--- config.mk ---
export PLATFORM = ihp-sg13g2
export DESIGN_NAME = bottleneck_arbiter_flat
export DESIGN_NICKNAME = d
export VERILOG_FILES = /design/src/rtl/bottleneck_arbiter_if.sv /design/src/rtl/bottleneck_arbiter.sv /design/src/flat_wrapper.sv
export SDC_FILE = /design/constraint.sdc
export NUM_CORES = 1
export LEC_CHECK = 0
export BUFFER_PORTS_ARGS = -buffer_cell sg13g2_buf_2
export CAP_MARGIN = 10
export CORE_AREA = 18 18 145 148
export CTS_CLUSTER_DIAMETER = 150
export DETAILED_ROUTE_END_ITERATION = 6
export DIE_AREA = 0 0 163 166
export HOLD_SLACK_MARGIN = 0.05
export PLACE_DENSITY = 0.69
export SLEW_MARGIN = 20
export SYNTH_ARGS = -nofsm -noshare
export SYNTH_HDL_FRONTEND = slang
export SYNTH_SLANG_ARGS = --single-unit
--- constraint.sdc ---
create_clock -name ClkI -period 2.7 [get_ports ClkI]
set_input_delay 0.405 -clock ClkI [delete_from_list [all_inputs] [get_ports ClkI]]
set_output_delay 0.405 -clock ClkI [all_outputs]
set_load 0.01 [all_outputs]
--- src/rtl/bottleneck_arbiter_if.sv ---
// Bundle of the two KCP53K requester ports (I-fetch, D-data) and the
// Bottleneck bridge master port shared between them.
// The slave modport is the arbiter's view; master is the view of
// whatever drives the requesters and plays the bridge.
interface bottleneck_arbiter_if;
  // I-fetch port
  logic        ICycI;
  logic        IStbI;
  logic [63:0] IAdrI;
  logic [1:0]  ISizI;
  logic        ISignedI;
  logic        IAckO;
  logic        IErrAlignO;
  logic        IErrTimeoutO;
  // D-data port
  logic        DCycI;
  logic        DStbI;
  logic        DWeI;
  logic        DSignedI;
  logic [63:0] DAdrI;
  logic [1:0]  DSizI;
  logic [63:0] DDatI;
  logic        DAckO;
  logic        DErrAlignO;
  logic        DErrTimeoutO;
  // Shared read data
  logic [63:0] RDatO;
  // Bridge master port
  logic        MCycO;
  logic        MStbO;
  logic        MWeO;
  logic        MSignedO;
  logic [63:0] MAdrO;
  logic [1:0]  MSizO;
  logic [63:0] MDatO;
  logic        MAckI;
  logic        MErrAlignI;
  logic [63:0] MDatI;

  modport slave (
    input  ICycI, IStbI, IAdrI, ISizI, ISignedI,
    output IAckO, IErrAlignO, IErrTimeoutO,
    input  DCycI, DStbI, DWeI, DSignedI, DAdrI, DSizI, DDatI,
    output DAckO, DErrAlignO, DErrTimeoutO,
    output RDatO,
    output MCycO, MStbO, MWeO, MSignedO, MAdrO, MSizO, MDatO,
    input  MAckI, MErrAlignI, MDatI
  );

  modport master (
    output ICycI, IStbI, IAdrI, ISizI, ISignedI,
    input  IAckO, IErrAlignO, IErrTimeoutO,
    output DCycI, DStbI, DWeI, DSignedI, DAdrI, DSizI, DDatI,
    input  DAckO, DErrAlignO, DErrTimeoutO,
    input  RDatO,
    input  MCycO, MStbO, MWeO, MSignedO, MAdrO, MSizO, MDatO,
    output MAckI, MErrAlignI, MDatI
  );
endinterface

--- src/rtl/bottleneck_arbiter.sv ---
// Two-master round-robin arbiter for the Bottleneck bridge master port.
// Ownership is held for the owner's whole Wishbone cycle; responses are
// steered to the owner only, and a no-ack watchdog flags stalled strobes.
// Bus outputs are combinational from the registered owner so that the
// owner's strobes pass straight through without a bubble.
module bottleneck_arbiter #(
  parameter int TIMEOUT = 255,
  parameter int CW      = 8
) (
  input logic ClkI,
  input logic ResetI,
  bottleneck_arbiter_if.slave bus
);

  typedef enum logic [1:0] {
    IDLE  = 2'd0,
    OWN_I = 2'd1,
    OWN_D = 2'd2
  } state_t;

  state_t        state;
  logic          last_d;   // 1: D was granted last, so I wins the next tie
  logic [CW-1:0] cnt;

  logic req_i;
  logic req_d;
  logic own_i;
  logic own_d;
  logic m_stb;
  logic stalled;
  logic timeout;

  // Request decode, strobe seen by the bridge and watchdog stall detection.
  always_comb begin
    req_i   = bus.ICycI & bus.IStbI;
    req_d   = bus.DCycI & bus.DStbI;
    own_i   = (state == OWN_I);
    own_d   = (state == OWN_D);
    m_stb   = (own_i & bus.ICycI & bus.IStbI) | (own_d & bus.DCycI & bus.DStbI);
    // An ack or alignment error is a response, so it always beats the timeout.
    stalled = m_stb & ~bus.MAckI & ~bus.MErrAlignI;
    timeout = stalled & (cnt == CW'(TIMEOUT - 1));
  end

  // Ownership FSM, round-robin priority and no-ack watchdog counter.
  always_ff @(posedge ClkI or posedge ResetI) begin
    if (ResetI) begin
      state  <= IDLE;
      last_d <= 1'b1;
      cnt    <= '0;
    end else begin
      case (state)
        IDLE: begin
          if (req_i && (!req_d || last_d)) begin
            state  <= OWN_I;
            last_d <= 1'b0;
          end else if (req_d) begin
            state  <= OWN_D;
            last_d <= 1'b1;
          end else begin
            state  <= IDLE;
          end
        end
        // Leaving through IDLE guarantees a strobe-low cycle between owners.
        OWN_I: begin
          if (!bus.ICycI) state <= IDLE;
          else            state <= OWN_I;
        end
        OWN_D: begin
          if (!bus.DCycI) state <= IDLE;
          else            state <= OWN_D;
        end
        default: begin
          state <= IDLE;
        end
      endcase

      // Grant is kept on timeout; only the count restarts.
      if (!stalled || timeout) cnt <= '0;
      else                     cnt <= cnt + CW'(1);
    end
  end

  // Bridge-side mux and owner-only response steering.
  always_comb begin
    bus.MCycO        = 1'b0;
    bus.MStbO        = m_stb;
    bus.MWeO         = 1'b0;
    bus.MSignedO     = 1'b0;
    bus.MAdrO        = 64'd0;
    bus.MSizO        = 2'd0;
    bus.MDatO        = 64'd0;
    bus.IAckO        = 1'b0;
    bus.IErrAlignO   = 1'b0;
    bus.IErrTimeoutO = 1'b0;
    bus.DAckO        = 1'b0;
    bus.DErrAlignO   = 1'b0;
    bus.DErrTimeoutO = 1'b0;
    bus.RDatO        = bus.MDatI;
    case (state)
      OWN_I: begin
        // Instruction fetch is read-only: no write enable, no write data.
        bus.MCycO        = bus.ICycI;
        bus.MSignedO     = bus.ISignedI;
        bus.MAdrO        = bus.IAdrI;
        bus.MSizO        = bus.ISizI;
        bus.IAckO        = bus.MAckI & bus.IStbI;
        bus.IErrAlignO   = bus.MErrAlignI & bus.IStbI;
        bus.IErrTimeoutO = timeout;
      end
      OWN_D: begin
        bus.MCycO        = bus.DCycI;
        bus.MWeO         = bus.DWeI;
        bus.MSignedO     = bus.DSignedI;
        bus.MAdrO        = bus.DAdrI;
        bus.MSizO        = bus.DSizI;
        bus.MDatO        = bus.DDatI;
        bus.DAckO        = bus.MAckI & bus.DStbI;
        bus.DErrAlignO   = bus.MErrAlignI & bus.DStbI;
        bus.DErrTimeoutO = timeout;
      end
      default: begin
        bus.MCycO = 1'b0;
      end
    endcase
  end

endmodule

--- src/flat_wrapper.sv ---
// flat-port wrapper written by rule: the top's interface ports become plain ports
module bottleneck_arbiter_flat 
#(
  parameter int TIMEOUT = 255,
  parameter int CW      = 8
)
  (ClkI, ResetI, bus_ICycI, bus_IStbI, bus_IAdrI, bus_ISizI, bus_ISignedI, bus_IAckO, bus_IErrAlignO, bus_IErrTimeoutO, bus_DCycI, bus_DStbI, bus_DWeI, bus_DSignedI, bus_DAdrI, bus_DSizI, bus_DDatI, bus_DAckO, bus_DErrAlignO, bus_DErrTimeoutO, bus_RDatO, bus_MCycO, bus_MStbO, bus_MWeO, bus_MSignedO, bus_MAdrO, bus_MSizO, bus_MDatO, bus_MAckI, bus_MErrAlignI, bus_MDatI);
  bottleneck_arbiter_if bus_i ();
  input logic ClkI;
  input logic ResetI;
  input wire logic [$bits(bus_i.ICycI)-1:0] bus_ICycI;
  input wire logic [$bits(bus_i.IStbI)-1:0] bus_IStbI;
  input wire logic [$bits(bus_i.IAdrI)-1:0] bus_IAdrI;
  input wire logic [$bits(bus_i.ISizI)-1:0] bus_ISizI;
  input wire logic [$bits(bus_i.ISignedI)-1:0] bus_ISignedI;
  output wire logic [$bits(bus_i.IAckO)-1:0] bus_IAckO;
  output wire logic [$bits(bus_i.IErrAlignO)-1:0] bus_IErrAlignO;
  output wire logic [$bits(bus_i.IErrTimeoutO)-1:0] bus_IErrTimeoutO;
  input wire logic [$bits(bus_i.DCycI)-1:0] bus_DCycI;
  input wire logic [$bits(bus_i.DStbI)-1:0] bus_DStbI;
  input wire logic [$bits(bus_i.DWeI)-1:0] bus_DWeI;
  input wire logic [$bits(bus_i.DSignedI)-1:0] bus_DSignedI;
  input wire logic [$bits(bus_i.DAdrI)-1:0] bus_DAdrI;
  input wire logic [$bits(bus_i.DSizI)-1:0] bus_DSizI;
  input wire logic [$bits(bus_i.DDatI)-1:0] bus_DDatI;
  output wire logic [$bits(bus_i.DAckO)-1:0] bus_DAckO;
  output wire logic [$bits(bus_i.DErrAlignO)-1:0] bus_DErrAlignO;
  output wire logic [$bits(bus_i.DErrTimeoutO)-1:0] bus_DErrTimeoutO;
  output wire logic [$bits(bus_i.RDatO)-1:0] bus_RDatO;
  output wire logic [$bits(bus_i.MCycO)-1:0] bus_MCycO;
  output wire logic [$bits(bus_i.MStbO)-1:0] bus_MStbO;
  output wire logic [$bits(bus_i.MWeO)-1:0] bus_MWeO;
  output wire logic [$bits(bus_i.MSignedO)-1:0] bus_MSignedO;
  output wire logic [$bits(bus_i.MAdrO)-1:0] bus_MAdrO;
  output wire logic [$bits(bus_i.MSizO)-1:0] bus_MSizO;
  output wire logic [$bits(bus_i.MDatO)-1:0] bus_MDatO;
  input wire logic [$bits(bus_i.MAckI)-1:0] bus_MAckI;
  input wire logic [$bits(bus_i.MErrAlignI)-1:0] bus_MErrAlignI;
  input wire logic [$bits(bus_i.MDatI)-1:0] bus_MDatI;
  assign bus_i.ICycI = bus_ICycI;
  assign bus_i.IStbI = bus_IStbI;
  assign bus_i.IAdrI = bus_IAdrI;
  assign bus_i.ISizI = bus_ISizI;
  assign bus_i.ISignedI = bus_ISignedI;
  assign bus_IAckO = bus_i.IAckO;
  assign bus_IErrAlignO = bus_i.IErrAlignO;
  assign bus_IErrTimeoutO = bus_i.IErrTimeoutO;
  assign bus_i.DCycI = bus_DCycI;
  assign bus_i.DStbI = bus_DStbI;
  assign bus_i.DWeI = bus_DWeI;
  assign bus_i.DSignedI = bus_DSignedI;
  assign bus_i.DAdrI = bus_DAdrI;
  assign bus_i.DSizI = bus_DSizI;
  assign bus_i.DDatI = bus_DDatI;
  assign bus_DAckO = bus_i.DAckO;
  assign bus_DErrAlignO = bus_i.DErrAlignO;
  assign bus_DErrTimeoutO = bus_i.DErrTimeoutO;
  assign bus_RDatO = bus_i.RDatO;
  assign bus_MCycO = bus_i.MCycO;
  assign bus_MStbO = bus_i.MStbO;
  assign bus_MWeO = bus_i.MWeO;
  assign bus_MSignedO = bus_i.MSignedO;
  assign bus_MAdrO = bus_i.MAdrO;
  assign bus_MSizO = bus_i.MSizO;
  assign bus_MDatO = bus_i.MDatO;
  assign bus_i.MAckI = bus_MAckI;
  assign bus_i.MErrAlignI = bus_MErrAlignI;
  assign bus_i.MDatI = bus_MDatI;
  bottleneck_arbiter #(.TIMEOUT(TIMEOUT), .CW(CW)) u_core (.ClkI(ClkI), .ResetI(ResetI), .bus(bus_i));
endmodule
==> run metrics, run 1 <==
Layout Nets roughly 940; first-pass GRT wire length ~28 mm; flops & latches, synth 11; Synth Area per Inst about 9.6 um2; final RePlAce weighted congestion 0.655; kind of cell adding the most delay to the critical path buffers and inverters; busiest grt layer Metal2; post-synth cell types 24; final worst path period share around 73%; fin cells 667; core area roughly 16000 um2; Post CTS Setup Buffer Count 0; worst rel slew slack 86.2%; CP required roughly 2.3 ns; switching share of power 35.8%; Post-DP HPWL about 19 mm; combinational power share approximately 60%; sequential share of the synthesized area between 15 and 20%; minimum clock period ~2 ns; cells after synthesis 368; Synth top area share approximately a fifth; synth top area cells a22oi_1, and2_1, buf_1, dfrbpq_1, inv_1; Final TNS setup 0 ns; NetSw approximately 0.29 mW; most common cell after layout, fill and taps aside buf_2; Routed Antenna Nets 0; leak pwr 657 nW; die area ~27000 um2; Reg area between 500 and 600 um2; Syn Nets between 600 and 700; total CTS buffers 3; GRT Metal2 Usage approximately a fifth; clock share of power a little under a tenth; crit path kind reg2out; startpoint types register; final hold slack slightly above 0.3 ns; Layout area overhead 79.3%; dominant cell type by area after synthesis a22oi_1; multi-input logic area just under 2000 um2; IO Pins approximately 480; DR DRC count 0; initial core utilization 21.8%; CP max stage cell nor2b_1; # hold bufs at CTS 0; max-cap viol count 0; GR Util Metal4 less than 1%; WL/cell around 31 um; max-slew violation count 0; Synth Warn # 1; clk buf depth 2; PostCTS Resize Cnt 0; # fillers between 1000 and 1500; First-pass DRT Iterations 5; Peak VDD IR approximately 2300 uV; all-layer global routing usage a little under a tenth; Final Hold Fails 0; Die Ht about 170 um; largest net degree at the start of global routing 9; status completed; Setup Viol. Count Final 0; Arrival @ worst endpoint between 1.5 and 2 ns; worst-margin pin slew 0.347 ns; PD cells ~130 nW/um2; initial drt markers between 100 and 150; RSZ-0062 raised after global routing no; ant diodes 0; clk slew on worst S/H paths 0.04 ns; critical path capture point type output pin; vias per inst 5.00; vias in the first global route between 3000 and 4000; most used cell, CP buf_1; H-Tree Depth 1; initial antenna violation count 0; gr ovfl total 0; Flop pwr share between 20% and 30%; std cell rows 34; clk sink count 11; FMAX slightly above 500 MHz; grt Metal3 use approximately 16%; Syn Std Cell Area 3540 um2; CTS root buffer buf_4; Die W between 150 and 200 um; Pint between 0.5 and 0.6 mW; share of layout cells above drive strength 1 between 50% and 60%; commonest cells after routing, fill and taps aside buf_2, inv_1, and2_1, a22oi_1, buf_1; Buffers & Inverters on Critical Path 6; crit-path cells nor2b_1, buf_2, buf_1, buf_1, buf_1, a22oi_1, inv_1, buf_2; I/O Buffers 346; Min-Delay Path Class reg2reg; CP max FO 8; CTS tree done; CP peak stage delay 0.26 ns; final wirelength a little over 20 mm; vias roughly 3300; tap cell count 0; Clock Latency Late Sink 0.17 ns; max-fanout violation count 0; number of instances in the placed design between 600 and 700; clock skew between 0.0003 and 0.0004 ns
-- stage by stage --
stage	power (mW)	worst slack, ns	utilization, %	instance area [um2]
3_3_place_gp	0.738	0.943	38.7	6300
2_1_floorplan	0.479	1.38	-	3540
6_report	0.813	0.742	39.0	6350
4_1_cts	0.818	0.691	39.0	6350
3_5_place_dp	0.740	0.890	38.7	6300
5_1_grt	0.872	0.551	39.0	6350
-- layer usage --
layer	vias to the layer above	wire, um
Metal1	1739	-
Metal2	1512	9620
Metal3	85	10100
Metal4	2	605
Metal5	-	38
-- registers in the layout (all words and copies together), names as in the netlist --
name	cells
u_core.last_d	1
u_core.cnt	8
u_core.state	2
-- cell usage after synthesis (all sizes together) --
cell    count
nor2        2
a221oi      1
inv        76
nor4       10
nor3        3
dfrbpq     11
nand4       2
nand2       8
nand3       4
nor2b       2
a21oi       6
xor2        2
and4        2
buf        90
xnor2       2
and3        4
a22oi      69
and2       69
nand2b      1
o21ai       1
or2         1
or4         1
a21o        1
-- cell type report --
class | instances | share of cell area, %
sequential | 11 | 8.48
inverter | 76 | 6.51
multi-input combinational | 191 | 30.3
timing repair buffer | 385 | 54.0
clock buffer | 3 | 0.686
clock inverter | 1 | 0.0857
-- power groups by stage --
| stage | Sequential, mW | Clock (mW) | Combinational (mW) |
|---|---|---|---|
| 2_1_floorplan | 0.236 | 0 | 0.243 |
| 3_3_place_gp | 0.237 | 0 | 0.501 |
| 3_5_place_dp | 0.237 | 0 | 0.503 |
| 4_1_cts | 0.234 | 0.0788 | 0.504 |
| 5_1_grt | 0.235 | 0.0854 | 0.551 |
| 6_report | 0.235 | 0.0778 | 0.501 |
-- worst reg2reg max path, stage delays in order, from the launching register on --
cell      delay [ns]
dfrbpq_1        0.23
nor2b_1         0.26
buf_2           0.19
a22oi_1         0.20
buf_1           0.17
nor4_1          0.16
-- kinds of logic after synthesis --
family          Yosys count  synth area share, %
simple gates            109                 28.9
compound gates           78                 23.7
xor+xnor                  4                 1.64
flops                    11                 15.2
buf+inv                 166                 30.5
-- path summary, 6_finish.rpt --
check / start / to / slack (ns) / cells after the start
worst max-delay path: u_core.state[1] / bus_MAdrO[58] / 0.74 / 8
worst min-delay path: u_core.state[1] / u_core.state[0] / 0.31 / 1
worst max register to register: u_core.state[1] / u_core.cnt[4] / 1.36 / 5
worst min register to register: u_core.state[1] / u_core.state[0] / 0.31 / 1
max in group asynchronous: ResetI / u_core.cnt[6] / 1.90 / 3
min in group asynchronous: ResetI / u_core.state[1] / 0.49 / 2
Note: power is estimated with default switching activity, not from simulation.
==> inputs of run 2 (changes only) <==
--- a/config.mk
+++ b/config.mk
@@ -5,14 +5,15 @@
 export SDC_FILE = /design/constraint.sdc
 export NUM_CORES = 1
 export LEC_CHECK = 0
+export ABC_AREA = 1
 export BUFFER_PORTS_ARGS = -buffer_cell sg13g2_buf_2
 export CAP_MARGIN = 10
-export CORE_AREA = 18 18 145 148
+export CORE_AREA = 18 18 146 149
 export CTS_CLUSTER_DIAMETER = 150
 export DETAILED_ROUTE_END_ITERATION = 6
-export DIE_AREA = 0 0 163 166
+export DIE_AREA = 0 0 164 167
 export HOLD_SLACK_MARGIN = 0.05
-export PLACE_DENSITY = 0.69
+export PLACE_DENSITY = 0.74
 export SLEW_MARGIN = 20
 export SYNTH_ARGS = -nofsm -noshare
 export SYNTH_HDL_FRONTEND = slang
==> constraint.sdc (replaced) <==
create_clock -name ClkI -period 1.8 [get_ports ClkI]
set_input_delay 0.27 -clock ClkI [delete_from_list [all_inputs] [get_ports ClkI]]
set_output_delay 0.27 -clock ClkI [all_outputs]
set_load 0.01 [all_outputs]
==> run 2 against run 1 <==
Net effect:
- total power increased by 73%
- final area increased by 5.4%
- largest power group unchanged
- global-route usage decreased by 0.33 points
- clock skew increased by 0.0016 ns
- largest cell class unchanged
- register-to-register slack got worse by 0.70 ns
- core utilization increased by 1.8 points
- sequential cell count unchanged
==> run metrics, run 2 <==
max-fanout violation count 0 (unchanged); sequential share of the synthesized area 13.7% (-1.5 points); Flop pwr share 25.2% (-3.6 points); post-synth cell types 22 (-8.3%); fin cells 739 (+11%); commonest cells after routing, fill and taps aside buf_2, inv_1, nand2_1; IO Pins 475 (unchanged); Final WS setup 0.293 ns (-0.450 ns); Layout Nets 1011 (+7.7%); cells after synthesis 437 (+19%); largest net degree at the start of global routing 9 (unchanged); Routed Antenna Nets 0 (unchanged); Arrival @ worst endpoint 1.24 ns (-0.31 ns); clk buf depth 2 (unchanged); Post-DP HPWL 18.5 mm (-0.73%); FMAX 664 MHz; most frequent cell after synthesis inv_1; Pint 0.852 mW (+63%); vias in the first global route 3532 (-0.70%); minimum clock period between 1.5 and 2 ns; H-Tree Depth 1 (unchanged); Setup Viol. Count Final 0 (unchanged); Metal3 wire len 10.7 mm (+6.0%); initial drt markers 142 (+1.4%); multi-input logic area 2200 um2 (+14%); leak pwr 643 nW (-2.1%); clk sink count 11 (unchanged); number of instances in the placed design 735 (+11%); die area 27400 um2 (+1.2%); CP required 1.53 ns (-0.77 ns); clock skew 0.00194 ns (+0.00160 ns); core area 16400 um2 (+0.76%); Post-synth top cells inv_1, nand2_1, o21ai_1; WL/cell 27.3 um (-11%); worst rel slew slack 90.2% (+4.0 points); Final Util 40.8% (+1.8 points); PostCTS Resize Cnt 0 (unchanged); Synth top area share 16.1% (-5.0 points); worst r2r path cells 8 (+3); # hold bufs at CTS 0 (unchanged); Reg area 539 um2 (unchanged); crit path kind reg2out; Top reg by flops u_core.cnt; total power 1.41 mW (+73%); std cell rows 34 (unchanged); clock share of power 8.3% (-1.3 points); flops & latches, synth 11 (unchanged); gr ovfl total 0 (unchanged); max-slew violation count 0 (unchanged); startpoint types register; Die Ht 167 um (+0.60%); tap cell count 0 (unchanged); final wirelength 20.2 mm (-1.0%); # fillers 1142 (+1.1%); WL Metal4 397 um (-34%); first-pass GRT wire length 27.3 mm (-2.8%); worst-margin pin slew 0.246 ns (-0.101 ns); Clock Latency Late Sink 0.17 ns (about the same); Layout area overhead 70.1%; dominant cell type by area after synthesis o21ai_1; PD cells 211 nW/um2 (+64%); Peak VDD IR 3610 uV (+58%); synth top area cells o21ai_1, nand2_1, nor2b_1, dfrbpq_1, buf_1; initial core utilization 24.0% (+2.2 points); Final Hold Fails 0 (unchanged); most common cell after layout, fill and taps aside buf_2; total CTS buffers 3 (unchanged); vias 3457 (+3.6%); Syn Nets 708 (+11%); Synth Area per Inst 9.01 um2 (-6.4%); Synth Warn # 1 (unchanged); CTS tree done; combinational power share 66.5% (+4.9 points); vias per inst 4.68 (-6.5%); Setup WS pre-CTS 0.473 ns (-0.417 ns); RSZ-0062 raised after global routing no; Post CTS Setup Buffer Count 0 (unchanged); clk slew on worst S/H paths 0.04 ns (about the same); max-cap viol count 0 (unchanged); Syn Std Cell Area 3940 um2 (+11%); all-layer global routing usage 9.06% (-0.33 points); max reg flops 8 (unchanged); CTS root buffer buf_4; Largest regs u_core.cnt (8), u_core.state (2), u_core.last_d (1); Min-Delay Path Class in2reg; status completed; final worst path period share ~84%; DR DRC count 0 (unchanged); CP max FO 8 (unchanged); Hold Path Depth 3 (+2); critical path capture point type output pin; I/O Buffers 346 (unchanged); switching share of power 39.5% (+3.7 points); Main synth FF type dfrbpq_1; initial antenna violation count 0 (unchanged); Die W 164 um (+0.61%); Final TNS setup 0 ns (unchanged); First-pass DRT Iterations 4 (-1); NetSw 0.557 mW (+91%); ant diodes 0 (unchanged); Metal2 WL 9.05 mm (-5.9%); share of layout cells above drive strength 1 49.7% (-3.1 points); final RePlAce weighted congestion 0.624 (-4.8%)
==> run 2: cell types whose count changed in the layout (fill, tap and decap cells not counted), moves of 10 or more <==
cell,delta
nand2_1,+74
a22oi_1,-69
and2_1,-69
o21ai_1,+69
nor2b_1,+63
nor4_1,-10
==> run 2: final timing paths <==
kind                            startpoint              end  slack (ns)
hold reg to reg              u_core.last_d    u_core.last_d        0.32
setup / recovery           u_core.state[1]    bus_MAdrO[41]        0.29
hold / removal                   bus_ICycI  u_core.state[0]        0.30
setup reg to reg           u_core.state[0]    u_core.cnt[7]        0.66
min in group asynchronous           ResetI    u_core.cnt[2]        0.36
max in group asynchronous           ResetI    u_core.cnt[6]        1.16
==> run 2: power by group through the flow <==
stage | Sequential, mW | Clock, mW | Combinational, mW
floorplan | 0.359 | 0 | 0.471
global placement | 0.360 | 0 | 0.930
detailed placement | 0.360 | 0 | 0.939
CTS | 0.356 | 0.118 | 0.942
global route | 0.357 | 0.130 | 1.02
finish | 0.356 | 0.117 | 0.938
==> run 2: layout make-up <==
cell class	instances	area share, %
clock buffers	3	0.650
clock inverters	1	0.0813
inverters	84	6.85
multi-input cells	254	32.8
flip-flops and latches	11	8.05
repair buffers	386	51.6
==> run 2: layer usage <==
metal / vias to the layer above / share of wire, % / track usage (%)
Metal5: - / 0 / 0
Metal2: 1553 / 45 / 18.7
Metal1: 1846 / - / -
Metal4: 0 / 2.0 / 0.424
Metal3: 58 / 53 / 17.1
==> run 2: cell families after synthesis <==
kind of cell	Yosys count	synth area share, %
XOR/XNOR	3	1.11
AND/OR/NAND/NOR	177	37.4
AO/OA/AOI/OAI	74	17.3
buffers and inverters	172	30.5
flip-flops	11	13.7
==> run 2: metrics by stage <==
| step | area (um2) | hold WS, ns |
|---|---|---|
| floorplan | 3940 | 0.278 |
| global route | 6700 | 0.306 |
| detailed placement | 6650 | 0.305 |
| global placement | 6650 | 0.297 |
| CTS | 6700 | 0.306 |
| finish | 6700 | 0.303 |
==> run 2: critical path, stage by stage (launching register included) <==
cell and delay (ns):
dfrbpq_1 0.20, inv_1 0.05, nor2_1 0.08, inv_1 0.13, buf_8 0.12, buf_1 0.12, buf_1 0.15, o21ai_1 0.11
buf_2 0.11
